`src/rtl/aes_req_arbiter.sv`:
```
// Two-requester round-robin front end for a shared AES encryption core.
// Launches one block at a time, waits for completion or timeout, and returns the result to its owner.
//
// state  | meaning
// IDLE   | arbitrate between requesters; winner sees ready
// LAUNCH | one-cycle core_start pulse; wait counter cleared
// WAIT   | wait for core_done, abort after TIMEOUT cycles
// RESP   | hold response until rsp_ready
module aes_req_arbiter #(
    parameter int TIMEOUT = 64
) (
    input  logic         clk,
    input  logic         rst1,
    input  logic         req0_valid,
    input  logic [127:0] req0_data,
    output logic         req0_ready,
    input  logic         req1_valid,
    input  logic [127:0] req1_data,
    output logic         req1_ready,
    output logic         core_start,
    output logic [127:0] core_din,
    input  logic         core_done,
    input  logic [127:0] core_dout,
    output logic         rsp_valid,
    input  logic         rsp_ready,
    output logic         rsp_id,
    output logic [127:0] rsp_data,
    output logic         rsp_err,
    output logic [15:0]  ops_done
);

    localparam logic [1:0] IDLE   = 2'd0;
    localparam logic [1:0] LAUNCH = 2'd1;
    localparam logic [1:0] WAIT   = 2'd2;
    localparam logic [1:0] RESP   = 2'd3;

    localparam int CW = (TIMEOUT > 1) ? $clog2(TIMEOUT) : 1;
    localparam logic [CW-1:0] WAIT_LAST = CW'(TIMEOUT - 1);

    logic [1:0]    state;
    logic          last_grant;
    logic [CW-1:0] wait_cnt;
    logic [127:0]  core_din_q;
    logic          rsp_id_q;
    logic [127:0]  rsp_data_q;
    logic          rsp_err_q;
    logic [15:0]   ops_cnt;

    logic grant0;
    logic grant1;
    logic in_idle;
    logic rsp_fire;

    // On a tie the requester not served last wins.
    assign grant0  = req0_valid && (!req1_valid || last_grant);
    assign grant1  = req1_valid && (!req0_valid || !last_grant);
    assign in_idle = (state == IDLE) && !rst1;

    assign req0_ready = in_idle && grant0;
    assign req1_ready = in_idle && grant1;
    assign core_start = (state == LAUNCH) && !rst1;
    assign rsp_valid  = (state == RESP) && !rst1;
    assign rsp_fire   = rsp_valid && rsp_ready;

    assign core_din = core_din_q;
    assign rsp_id   = rsp_id_q;
    assign rsp_data = rsp_data_q;
    assign rsp_err  = rsp_err_q;
    assign ops_done = ops_cnt;

    always_ff @(posedge clk) begin
        if (rst1) begin
            state      <= IDLE;
            last_grant <= 1'b1;
            wait_cnt   <= '0;
            core_din_q <= '0;
            rsp_id_q   <= 1'b0;
            rsp_data_q <= '0;
            rsp_err_q  <= 1'b0;
        end else begin
            case (state)
                IDLE: begin
                    if (grant0 || grant1) begin
                        core_din_q <= grant0 ? req0_data : req1_data;
                        rsp_id_q   <= grant1;
                        last_grant <= grant1;
                        state      <= LAUNCH;
                    end
                end
                LAUNCH: begin
                    wait_cnt <= '0;
                    state    <= WAIT;
                end
                WAIT: begin
                    // A completion on the final allowed cycle still counts as success.
                    if (core_done) begin
                        rsp_data_q <= core_dout;
                        rsp_err_q  <= 1'b0;
                        state      <= RESP;
                    end else if (wait_cnt == WAIT_LAST) begin
                        rsp_data_q <= '0;
                        rsp_err_q  <= 1'b1;
                        state      <= RESP;
                    end else begin
                        wait_cnt <= wait_cnt + CW'(1);
                    end
                end
                RESP: begin
                    if (rsp_ready) begin
                        state <= IDLE;
                    end
                end
                default: state <= IDLE;
            endcase
        end
    end

    always_ff @(posedge clk) begin
        if (rst1) begin
            ops_cnt <= '0;
        end else if (rsp_fire && !rsp_err_q) begin
            ops_cnt <= ops_cnt + 16'd1;
        end
    end

endmodule

```
`config.mk`:
```
export PLATFORM = asap7
export DESIGN_NAME = aes_req_arbiter
export DESIGN_NICKNAME = d
export VERILOG_FILES = /design/src/rtl/aes_req_arbiter.sv
export SDC_FILE = /design/constraint.sdc
export NUM_CORES = 1
export LEC_CHECK = 0
export ABC_AREA = 1
export BUFFER_PORTS_ARGS = -buffer_cell BUFx2_ASAP7_75t_R
export CORE_ASPECT_RATIO = 1.1
export CORE_MARGIN = 1
export CORE_UTILIZATION = 25
export CORNER = WC
export CTS_CLUSTER_DIAMETER = 15
export DETAILED_ROUTE_END_ITERATION = 16
export GPL_TIMING_DRIVEN = 1
export PLACE_DENSITY = 0.55
export SYNTH_ARGS = -nofsm -noshare
export SYNTH_HDL_FRONTEND = slang
export SYNTH_SLANG_ARGS = --single-unit
export TNS_END_PERCENT = 50
```
`constraint.sdc`:
```
# times in ps, capacitances in fF
create_clock -name clk -period 1020 [get_ports clk]
set_clock_uncertainty 20 [all_clocks]
set_input_delay 51 -clock clk [delete_from_list [all_inputs] [get_ports clk]]
set_output_delay 51 -clock clk [all_outputs]
set_load 0.5 [all_outputs]
```
==> reports/results.tsv, run 1 <==
metric	value	unit
dp_hpwl	4770	um
reg2reg_slack	326	ps
layout-drive-gt1-share	59.6	%
cellPowerDensity	2410	nW/um^2
die_w	29.9	um
insertion_delay	128	ps
grt_pass1_wl	10000	um
vias	19857	
wl_m3	3090	um
fin_setup_tns	0	ps
wl_per_cell	2.08	um
firstDrtPassIters	4	
dieHeight	32.6	um
portBuffers	667	
status	finished, final reports clean	
hold_class	in -> reg	
cts_tree	built	
drtIter0Drc	314	
placeableCoreArea	848	sq um
p_leak	4080	nW
wl_m4	735	um
cts_buffer_depth	3	
postCtsSetupBuffers	0	
ant_nets	0	
slew-limit-headroom	10.1	%
grt_max_degree	98	
cp-start-kind	register	
initial_core_util	25.1	%
worstPathRequired	1100	ps
diodes	0	
fin_crit	694	ps
cts.sinks	283	
cp.arrival	775	ps
end_kind	register	
timing.fmax	1.44	GHz
tightest_slew	288	ps
grt_overflow	0	
die-area	974	sq um
root_buffer	BUFx8	
fin_crit_sh	68.1	%
clk_pin_slew	24	ps
yosysSeqAreaShare	38.7	%
area_delta_synth_final	43.0	%
viasPerCell	6.13	
numCtsBuffers	18	
pin_count	668	
placementRows	113	
nets	3333	
ir_worst_vdd	0.00105	V
htree_levels	1	
crit_type	reg -> reg	
wl_m2	2390	um
synth_nets	2249	
timing.hold.ws	7.90	ps
yosysWarnings	1	
setup_ws	326	ps
routed_wl	6720	um
syn-cell-area	213	sq um
synth_cell_types	24	
synthCells	1859	
dp_slack	365	ps
rsz0062_at_grt	no	
final_cell_mix	1310 x BUFx2, 291 x INVx1, 283 x DFFHQNx1, 158 x NOR2x1, 152 x NAND2x1	
grt_pass1_vias	19425	
cap_violations	0	
slew_viol_final	0	
final_common_cell	BUFx2	
drc_errors	0	
setup_viol	0	
path_max_fanout	70	
synth_area_per_cell	0.115	sq um
ys_ff_latch	283	
routabilityCongestion	0.577	
grt_use_total	7.90	%
hold_viol	0	
## per-layer routing
metal  share of wire (%)  global-route usage (%)
M3                    46                    15.7
M5                   7.5                    3.59
M4                    11                    2.98
M7                     0                       0
M6                     0                       0
M2                    36                    16.5
## synthesized netlist by cell type
cell type,n,area (sq um)
INVx2,1,0.0583
NOR2x1,158,13.8
BUFx6f,15,2.19
AOI211x1,3,0.525
NOR3x1,4,0.642
DFFHQNx1,283,82.5
BUFx2,206,15.0
INVx1,292,12.8
NAND2x1,152,13.3
AND3x1,140,12.2
BUFx4f,18,2.10
AO21x1,137,12.0
OR3x1,1,0.0875
NOR2x2,1,0.146
NAND3x1,3,0.481
AOI21x1,13,1.52
AND2x2,136,11.9
OA21x2,137,14.0
XOR2x2,1,0.160
OA211x2,128,14.9
OAI21x1,8,0.933
BUFx3,19,1.66
AND2x4,2,0.292
OR4x1,1,0.102
## stage by stage
stage | total power (W) | instance area, sq um | cells | utilization, %
2_1_floorplan | 0.000456 | 213 | 1859 | -
3_3_place_gp | 0.000492 | 251 | 2569 | 29.6
3_5_place_dp | 0.000493 | 251 | 2569 | 29.6
4_1_cts | 0.000731 | 297 | 3122 | 35.0
5_1_grt | 0.000762 | 305 | 3237 | 36.0
6_report | 0.000737 | 305 | 3237 | 36.0
## where the power goes
| group | leakage, nW | internal (W) | switching, W |
|---|---|---|---|
| clock network | 152 | 0.000110 | 0.0000965 |
| logic | 3170 | 0.000128 | 0.0000878 |
| registers | 758 | 0.000294 | 0.0000163 |
| total | 4080 | 0.000532 | 0.000201 |
## critical path, stage by stage, from the launching register on
cell      delay, ps
DFFHQNx1        107
INVx1            45
NOR2x1           80
BUFx5           113
BUFx3           134
AND3x1           70
OA21x2           33
## area by class of cell
type | count | area, sq um
clock buffer | 25 | 6.71
clock inverter | 6 | 0.744
fill | 4091 | 543
inverter | 293 | 12.9
multi-input combinational | 1025 | 97.1
sequential | 283 | 82.5
tap | 283 | 8.25
timing repair buffer | 1322 | 96.9
## path summary, 6_finish.rpt
kind | startpoint | cells after the start | to
setup / recovery | state[0] | 6 | rsp_data[85]
hold / removal | req1_data[86] | 4 | core_din[86]
setup reg to reg | state[0] | 6 | rsp_data[85]
hold reg to reg | wait_cnt[5] | 1 | wait_cnt[5]
## state kept, by name, indices dropped and copies added, names as in the netlist
name / flops
rsp_data: 128
ops_done: 16
state: 2
wait_cnt: 6
last_grant: 1
rsp_id: 1
core_din: 128
rsp_err: 1
## kinds of logic (layout without fill, tap and decap cells)
| family | count (synthesis) | count (layout) | synth area share [%] |
|---|---|---|---|
| flops | 283 | 283 | 38.7 |
| compound gates | 426 | 426 | 20.6 |
| simple gates | 598 | 598 | 24.8 |
| xor+xnor | 1 | 1 | 0.0752 |
| buf+inv | 551 | 1646 | 15.8 |
## repair_timing
item / in CTS / in global routing
gates resized for setup: 0 / 0
hold buffers: 522 / 115
hold endpoints to repair: 269 / 65
Power figures use the tool's default switching activity.
==> inputs of run 2 (changes only) <==
==> constraint.sdc (replaced) <==
# times in ps, capacitances in fF
create_clock -name clk -period 718 [get_ports clk]
set_clock_uncertainty 20 [all_clocks]
set_input_delay 35.9 -clock clk [delete_from_list [all_inputs] [get_ports clk]]
set_output_delay 35.9 -clock clk [all_outputs]
set_load 0.5 [all_outputs]
==> run 2 against run 1 <==
Cell count up 8.8%. Power up 47%. Global-route usage rose by 0.10 points. Largest power group unchanged.
==> reports/results.tsv, run 2 (synthesis results as in run 1) <==
metric	value	unit	change
routabilityCongestion	0.588		+1.8%
rr_worst_depth	7		+1
fin_crit_sh	82.7	%	+15 points
insertion_delay	130	ps	about the same
critPathCapture	rsp_data[121]		
cellPowerDensity	3320	nW/um^2	+37%
portBuffers	667		unchanged
ant_nets	0		unchanged
reg2reg_slack	124	ps	-201 ps
area_delta_synth_final	53.0	%	
firstDrtPassIters	4		unchanged
cap_violations	0		unchanged
root_buffer	BUFx8		
r2r-start	state[0]		
hold_class	in -> reg		
fin_crit	594	ps	-101 ps
final_cell_mix	1592 x BUFx2, 291 x INVx1, 283 x DFFHQNx1, 158 x NOR2x1, 152 x NAND2x1		
min_from	req1_valid		
fin_util	38.5	%	+2.5 points
placementRows	113		unchanged
die-area	974	sq um	unchanged
die_w	29.9	um	unchanged
setup_viol	0		unchanged
dp_slack	159	ps	-206 ps
clk_pin_slew	24	ps	about the same
cts_buffer_depth	3		unchanged
path_max_fanout	71		+1.4%
viasPerCell	6.03		-1.7%
final_common_cell	BUFx2		
htree_levels	1		unchanged
grt_use_total	8.00	%	+0.10 points
grt_max_degree	90		-8.2%
layout-drive-gt1-share	63.2	%	+3.6 points
routed_wl	7010	um	+4.4%
placeableCoreArea	848	sq um	unchanged
crit_start	state[0]		
nets	3617		+8.5%
vias	21247		+7.0%
cts_tree	built		
hold_viol	0		unchanged
status	finished, final reports clean		
drtIter0Drc	299		-4.8%
fin_setup_tns	0	ps	unchanged
timing.hold.ws	6.00	ps	-1.89 ps
dieHeight	32.6	um	unchanged
timing.fmax	1.68	GHz	+17%
slew_viol_final	0		unchanged
numCtsBuffers	19		+1
p_leak	4520	nW	+11%
regToRegEndpoint	rsp_data[121]		
grt_pass1_wl	10100	um	+0.99%
end_kind	register		
grt_pass1_vias	19288		-0.71%
initial_core_util	25.1	%	unchanged
slew-limit-headroom	0.116	%	-10 points
worstPathRequired	804	ps	-296 ps
setup_ws	124	ps	-201 ps
crit_type	reg -> reg		
dp_hpwl	4870	um	+2.2%
cts.sinks	283		unchanged
rsz0062_at_grt	no		
power.total	0.00108	W	+47%
grt_overflow	0		unchanged
drc_errors	0		unchanged
tightest_slew	320	ps	+32.1 ps
ir_worst_vdd	0.00168	V	+61%
diodes	0		unchanged
wl_per_cell	1.99	um	-4.0%
pin_count	668		unchanged
cp-start-kind	register		
cp.arrival	680	ps	-95 ps
==> run 2: cell type report <==
type | instances | area [sq um]
clock buffer | 28 | 7.52
clock inverter | 5 | 0.365
fill | 3989 | 522
inverter | 293 | 12.9
multi-input combinational | 1025 | 97.1
sequential | 283 | 82.5
tap | 283 | 8.25
timing repair buffer | 1605 | 118
==> run 2: worst min path at each step <==
stage                    end  depth (start not counted)
2_1_floorplan       state[1]                          1
3_3_place_gp        state[1]                          2
3_5_place_dp        state[1]                          2
4_1_cts        core_din[106]                          3
5_1_grt               rsp_id                          5
6_report              rsp_id                          5
==> run 2: critical path, cell delays in order (launching register included) <==
cell      delay [ps]
DFFHQNx1         108
INVx1             45
NOR2x1            27
BUFx5             87
BUFx5            127
AND3x1            68
BUFx2             29
OA21x2            29
==> run 2: metrics by stage <==
| step | cells | instance area, sq um |
|---|---|---|
| 2_1_floorplan | 1859 | 213 |
| 3_3_place_gp | 2580 | 252 |
| 3_5_place_dp | 2580 | 252 |
| 4_1_cts | 3138 | 298 |
| 5_1_grt | 3522 | 326 |
| 6_report | 3522 | 326 |
==> run 2: repair_timing <==
item	CTS	global route
hold endpoints to repair	273	145
gates resized for setup	0	0
hold buffers	525	384
setup buffers	0	0
==> run 2: where the power goes <==
group / internal, W / total [W] / switching [W]
logic: 0.000193 / 0.000328 / 0.000131
clock network: 0.000174 / 0.000312 / 0.000138
registers: 0.000419 / 0.000442 / 0.0000232
total: 0.000786 / 0.00108 / 0.000292
==> run 2: per-layer routing <==
metal	GRT usage [%]	vias to the layer above	routed length, um
M5	3.64	0	484
M4	2.95	465	719
M3	16.2	1449	3390
M1	-	8479	-
M6	0	0	0
M2	16.4	10854	2420
M7	0	-	0
==> inputs of run 3 (changes only) <==
--- a/config.mk
+++ b/config.mk
@@ -14,7 +14,7 @@
 export CTS_CLUSTER_DIAMETER = 15
 export DETAILED_ROUTE_END_ITERATION = 16
 export GPL_TIMING_DRIVEN = 1
-export PLACE_DENSITY = 0.55
+export PLACE_DENSITY = 0.56
 export SYNTH_ARGS = -nofsm -noshare
 export SYNTH_HDL_FRONTEND = slang
 export SYNTH_SLANG_ARGS = --single-unit
==> constraint.sdc (replaced) <==
# times in ps, capacitances in fF
create_clock -name clk -period 480 [get_ports clk]
set_clock_uncertainty 20 [all_clocks]
set_input_delay 24 -clock clk [delete_from_list [all_inputs] [get_ports clk]]
set_output_delay 24 -clock clk [all_outputs]
set_load 0.5 [all_outputs]
==> run 3 against run 2 <==
Sequential power is 50% higher. Global-route usage hardly changed. Utilization increased by 2.5 points. Non-clock buffer count grew 283. Combinational power grew 61%. Clock-buffer cell count increased by 1. Setup slack got worse by 110 ps. Routed wire length increased by 5.3%. Die area unchanged. Critical path type unchanged. Largest cell class unchanged.
==> reports/results.tsv, run 3 (synthesis results as in run 1) <==
metric	value	unit	change
power.total	0.00165	W	+53%
rsz0062_at_grt	yes		
hold_class	in -> reg		
numCtsBuffers	19		unchanged
path_max_fanout	23		-68%
wl_m4	899	um	+25%
hold_viol	0		unchanged
viasPerCell	6.02		-0.24%
fin_crit_sh	96.9	%	+14 points
tightest_slew	262	ps	-57.2 ps
final_common_cell	BUFx2		
insertion_delay	129	ps	about the same
wl_m3	3570	um	+5.5%
fin_crit	465	ps	-128 ps
ir_worst_vdd	0.00220	V	+31%
pin_count	668		unchanged
slew_viol_final	0		unchanged
timing.fmax	2.15	GHz	+28%
root_buffer	BUFx8		
layout-drive-gt1-share	66.1	%	+3.0 points
drtIter0Drc	330		+10%
placementRows	113		unchanged
grt_overflow	0		unchanged
ant_nets	0		unchanged
layout.cells.non_filler	3806		+8.1%
min_from	req0_data[3]		
wl_per_cell	1.94	um	-2.5%
post_dp_cell_area	255	sq um	+0.97%
crit_type	reg -> reg		
final_cell_mix	1857 x BUFx2, 291 x INVx1, 283 x DFFHQNx1, 158 x NOR2x1, 152 x NAND2x1		
wl_m2	2450	um	+0.91%
hold-path-cell-count	5		unchanged
grt_max_degree	93		+3.3%
cts_tree	built		
cp.arrival	570	ps	-110 ps
routed_wl	7390	um	+5.3%
cp-start-kind	register		
fin_area	348	sq um	+6.6%
cts.sinks	283		unchanged
dp_hpwl	4840	um	-0.69%
firstDrtPassIters	4		unchanged
portBuffers	667		unchanged
clk_pin_slew	23	ps	about the same
vias	22905		+7.8%
routabilityCongestion	0.607		+3.4%
die-area	974	sq um	unchanged
placeableCoreArea	848	sq um	unchanged
cellPowerDensity	4750	nW/um^2	+43%
die_w	29.9	um	unchanged
dieHeight	32.6	um	unchanged
htree_levels	1		unchanged
rr_worst_depth	8		+1
fin_util	41.0	%	+2.5 points
reg2reg_slack	15	ps	-110 ps
p_leak	4820	nW	+6.8%
grt_pass1_wl	10100	um	about the same
grt_use_total	8.02	%	+0.020 points
status	finished, final reports clean		
nets	3900		+7.8%
diodes	0		unchanged
drc_errors	0		unchanged
worstPathRequired	585	ps	-219 ps
end_kind	register		
grt_pass1_vias	19789		+2.6%
initial_core_util	25.1	%	unchanged
place_inst	2605		+0.97%
regToRegEndpoint	rsp_data[96]		
timing.hold.ws	2.25	ps	-3.76 ps
r2r-start	wait_cnt[1]		
slew-limit-headroom	18.0	%	+18 points
setup_viol	0		unchanged
area_delta_synth_final	63.0	%	
cap_violations	0		unchanged
cts_buffer_depth	3		unchanged
holdPathEnd	core_din[3]		
==> run 3: where the power goes <==
part	internal (W)	switching [W]
combinational	0.000315	0.000209
sequential	0.000626	0.0000345
clock	0.000249	0.000214
total	0.00119	0.000458
==> run 3: worst max-delay path by stage <==
stage,startpoint,endpoint,slack (ps),cells past startpoint
after CTS,last_grant,req0_ready,0.2,4
after floorplan,state[0],rsp_data[117],68,8
after detailed placement,wait_cnt[1],rsp_err,25,6
final,wait_cnt[1],rsp_data[96],15,8
after global placement,wait_cnt[1],rsp_err,31,6
after global routing,wait_cnt[1],rsp_data[15],-1,8
==> run 3: repair_timing <==
| action | 4_1_cts | 5_1_grt |
|---|---|---|
| endpoints found under the hold margin | 281 | 153 |
| setup buffers | 0 | 2 |
| resized for setup | 1 | 12 |
| hold buffers | 531 | 635 |
| setup endpoints to repair | 1 | 95 |
==> run 3: final cells by class <==
cell class | instances | area, sq um
Sequential cell | 283 | 82.5
Tap cell | 283 | 8.25
Fill cell | 3789 | 501
Clock inverter | 5 | 0.539
Timing Repair Buffer | 1888 | 139
Inverter | 293 | 13.0
Clock buffer | 29 | 7.23
Multi-Input combinational cell | 1025 | 97.1
==> run 3: critical path, stage by stage (launching register included) <==
cell	delay, ps
DFFHQNx1	95
NOR2x1	35
AND3x1	59
AOI21x1	37
NOR2x2	44
BUFx10	58
NOR2x1	26
OA21x2	38
BUFx2	30
==> run 3: metal layers <==
metal | global-route usage [%] | share of wire [%]
M4 | 3.53 | 12
M2 | 16.3 | 33
M3 | 15.9 | 48
M6 | 0 | 0
M7 | 0 | 0
M5 | 3.70 | 6.4
==> run 3: metrics by stage <==
| stage | TNS [ps] | setup slack, ps |
|---|---|---|
| 6_report | 0 | 14.9 |
| 5_1_grt | -2.06 | -1.13 |
| 4_1_cts | 0 | 0.216 |
| 3_5_place_dp | 0 | 25.5 |
| 3_3_place_gp | 0 | 30.7 |
| 2_1_floorplan | 0 | 68.0 |
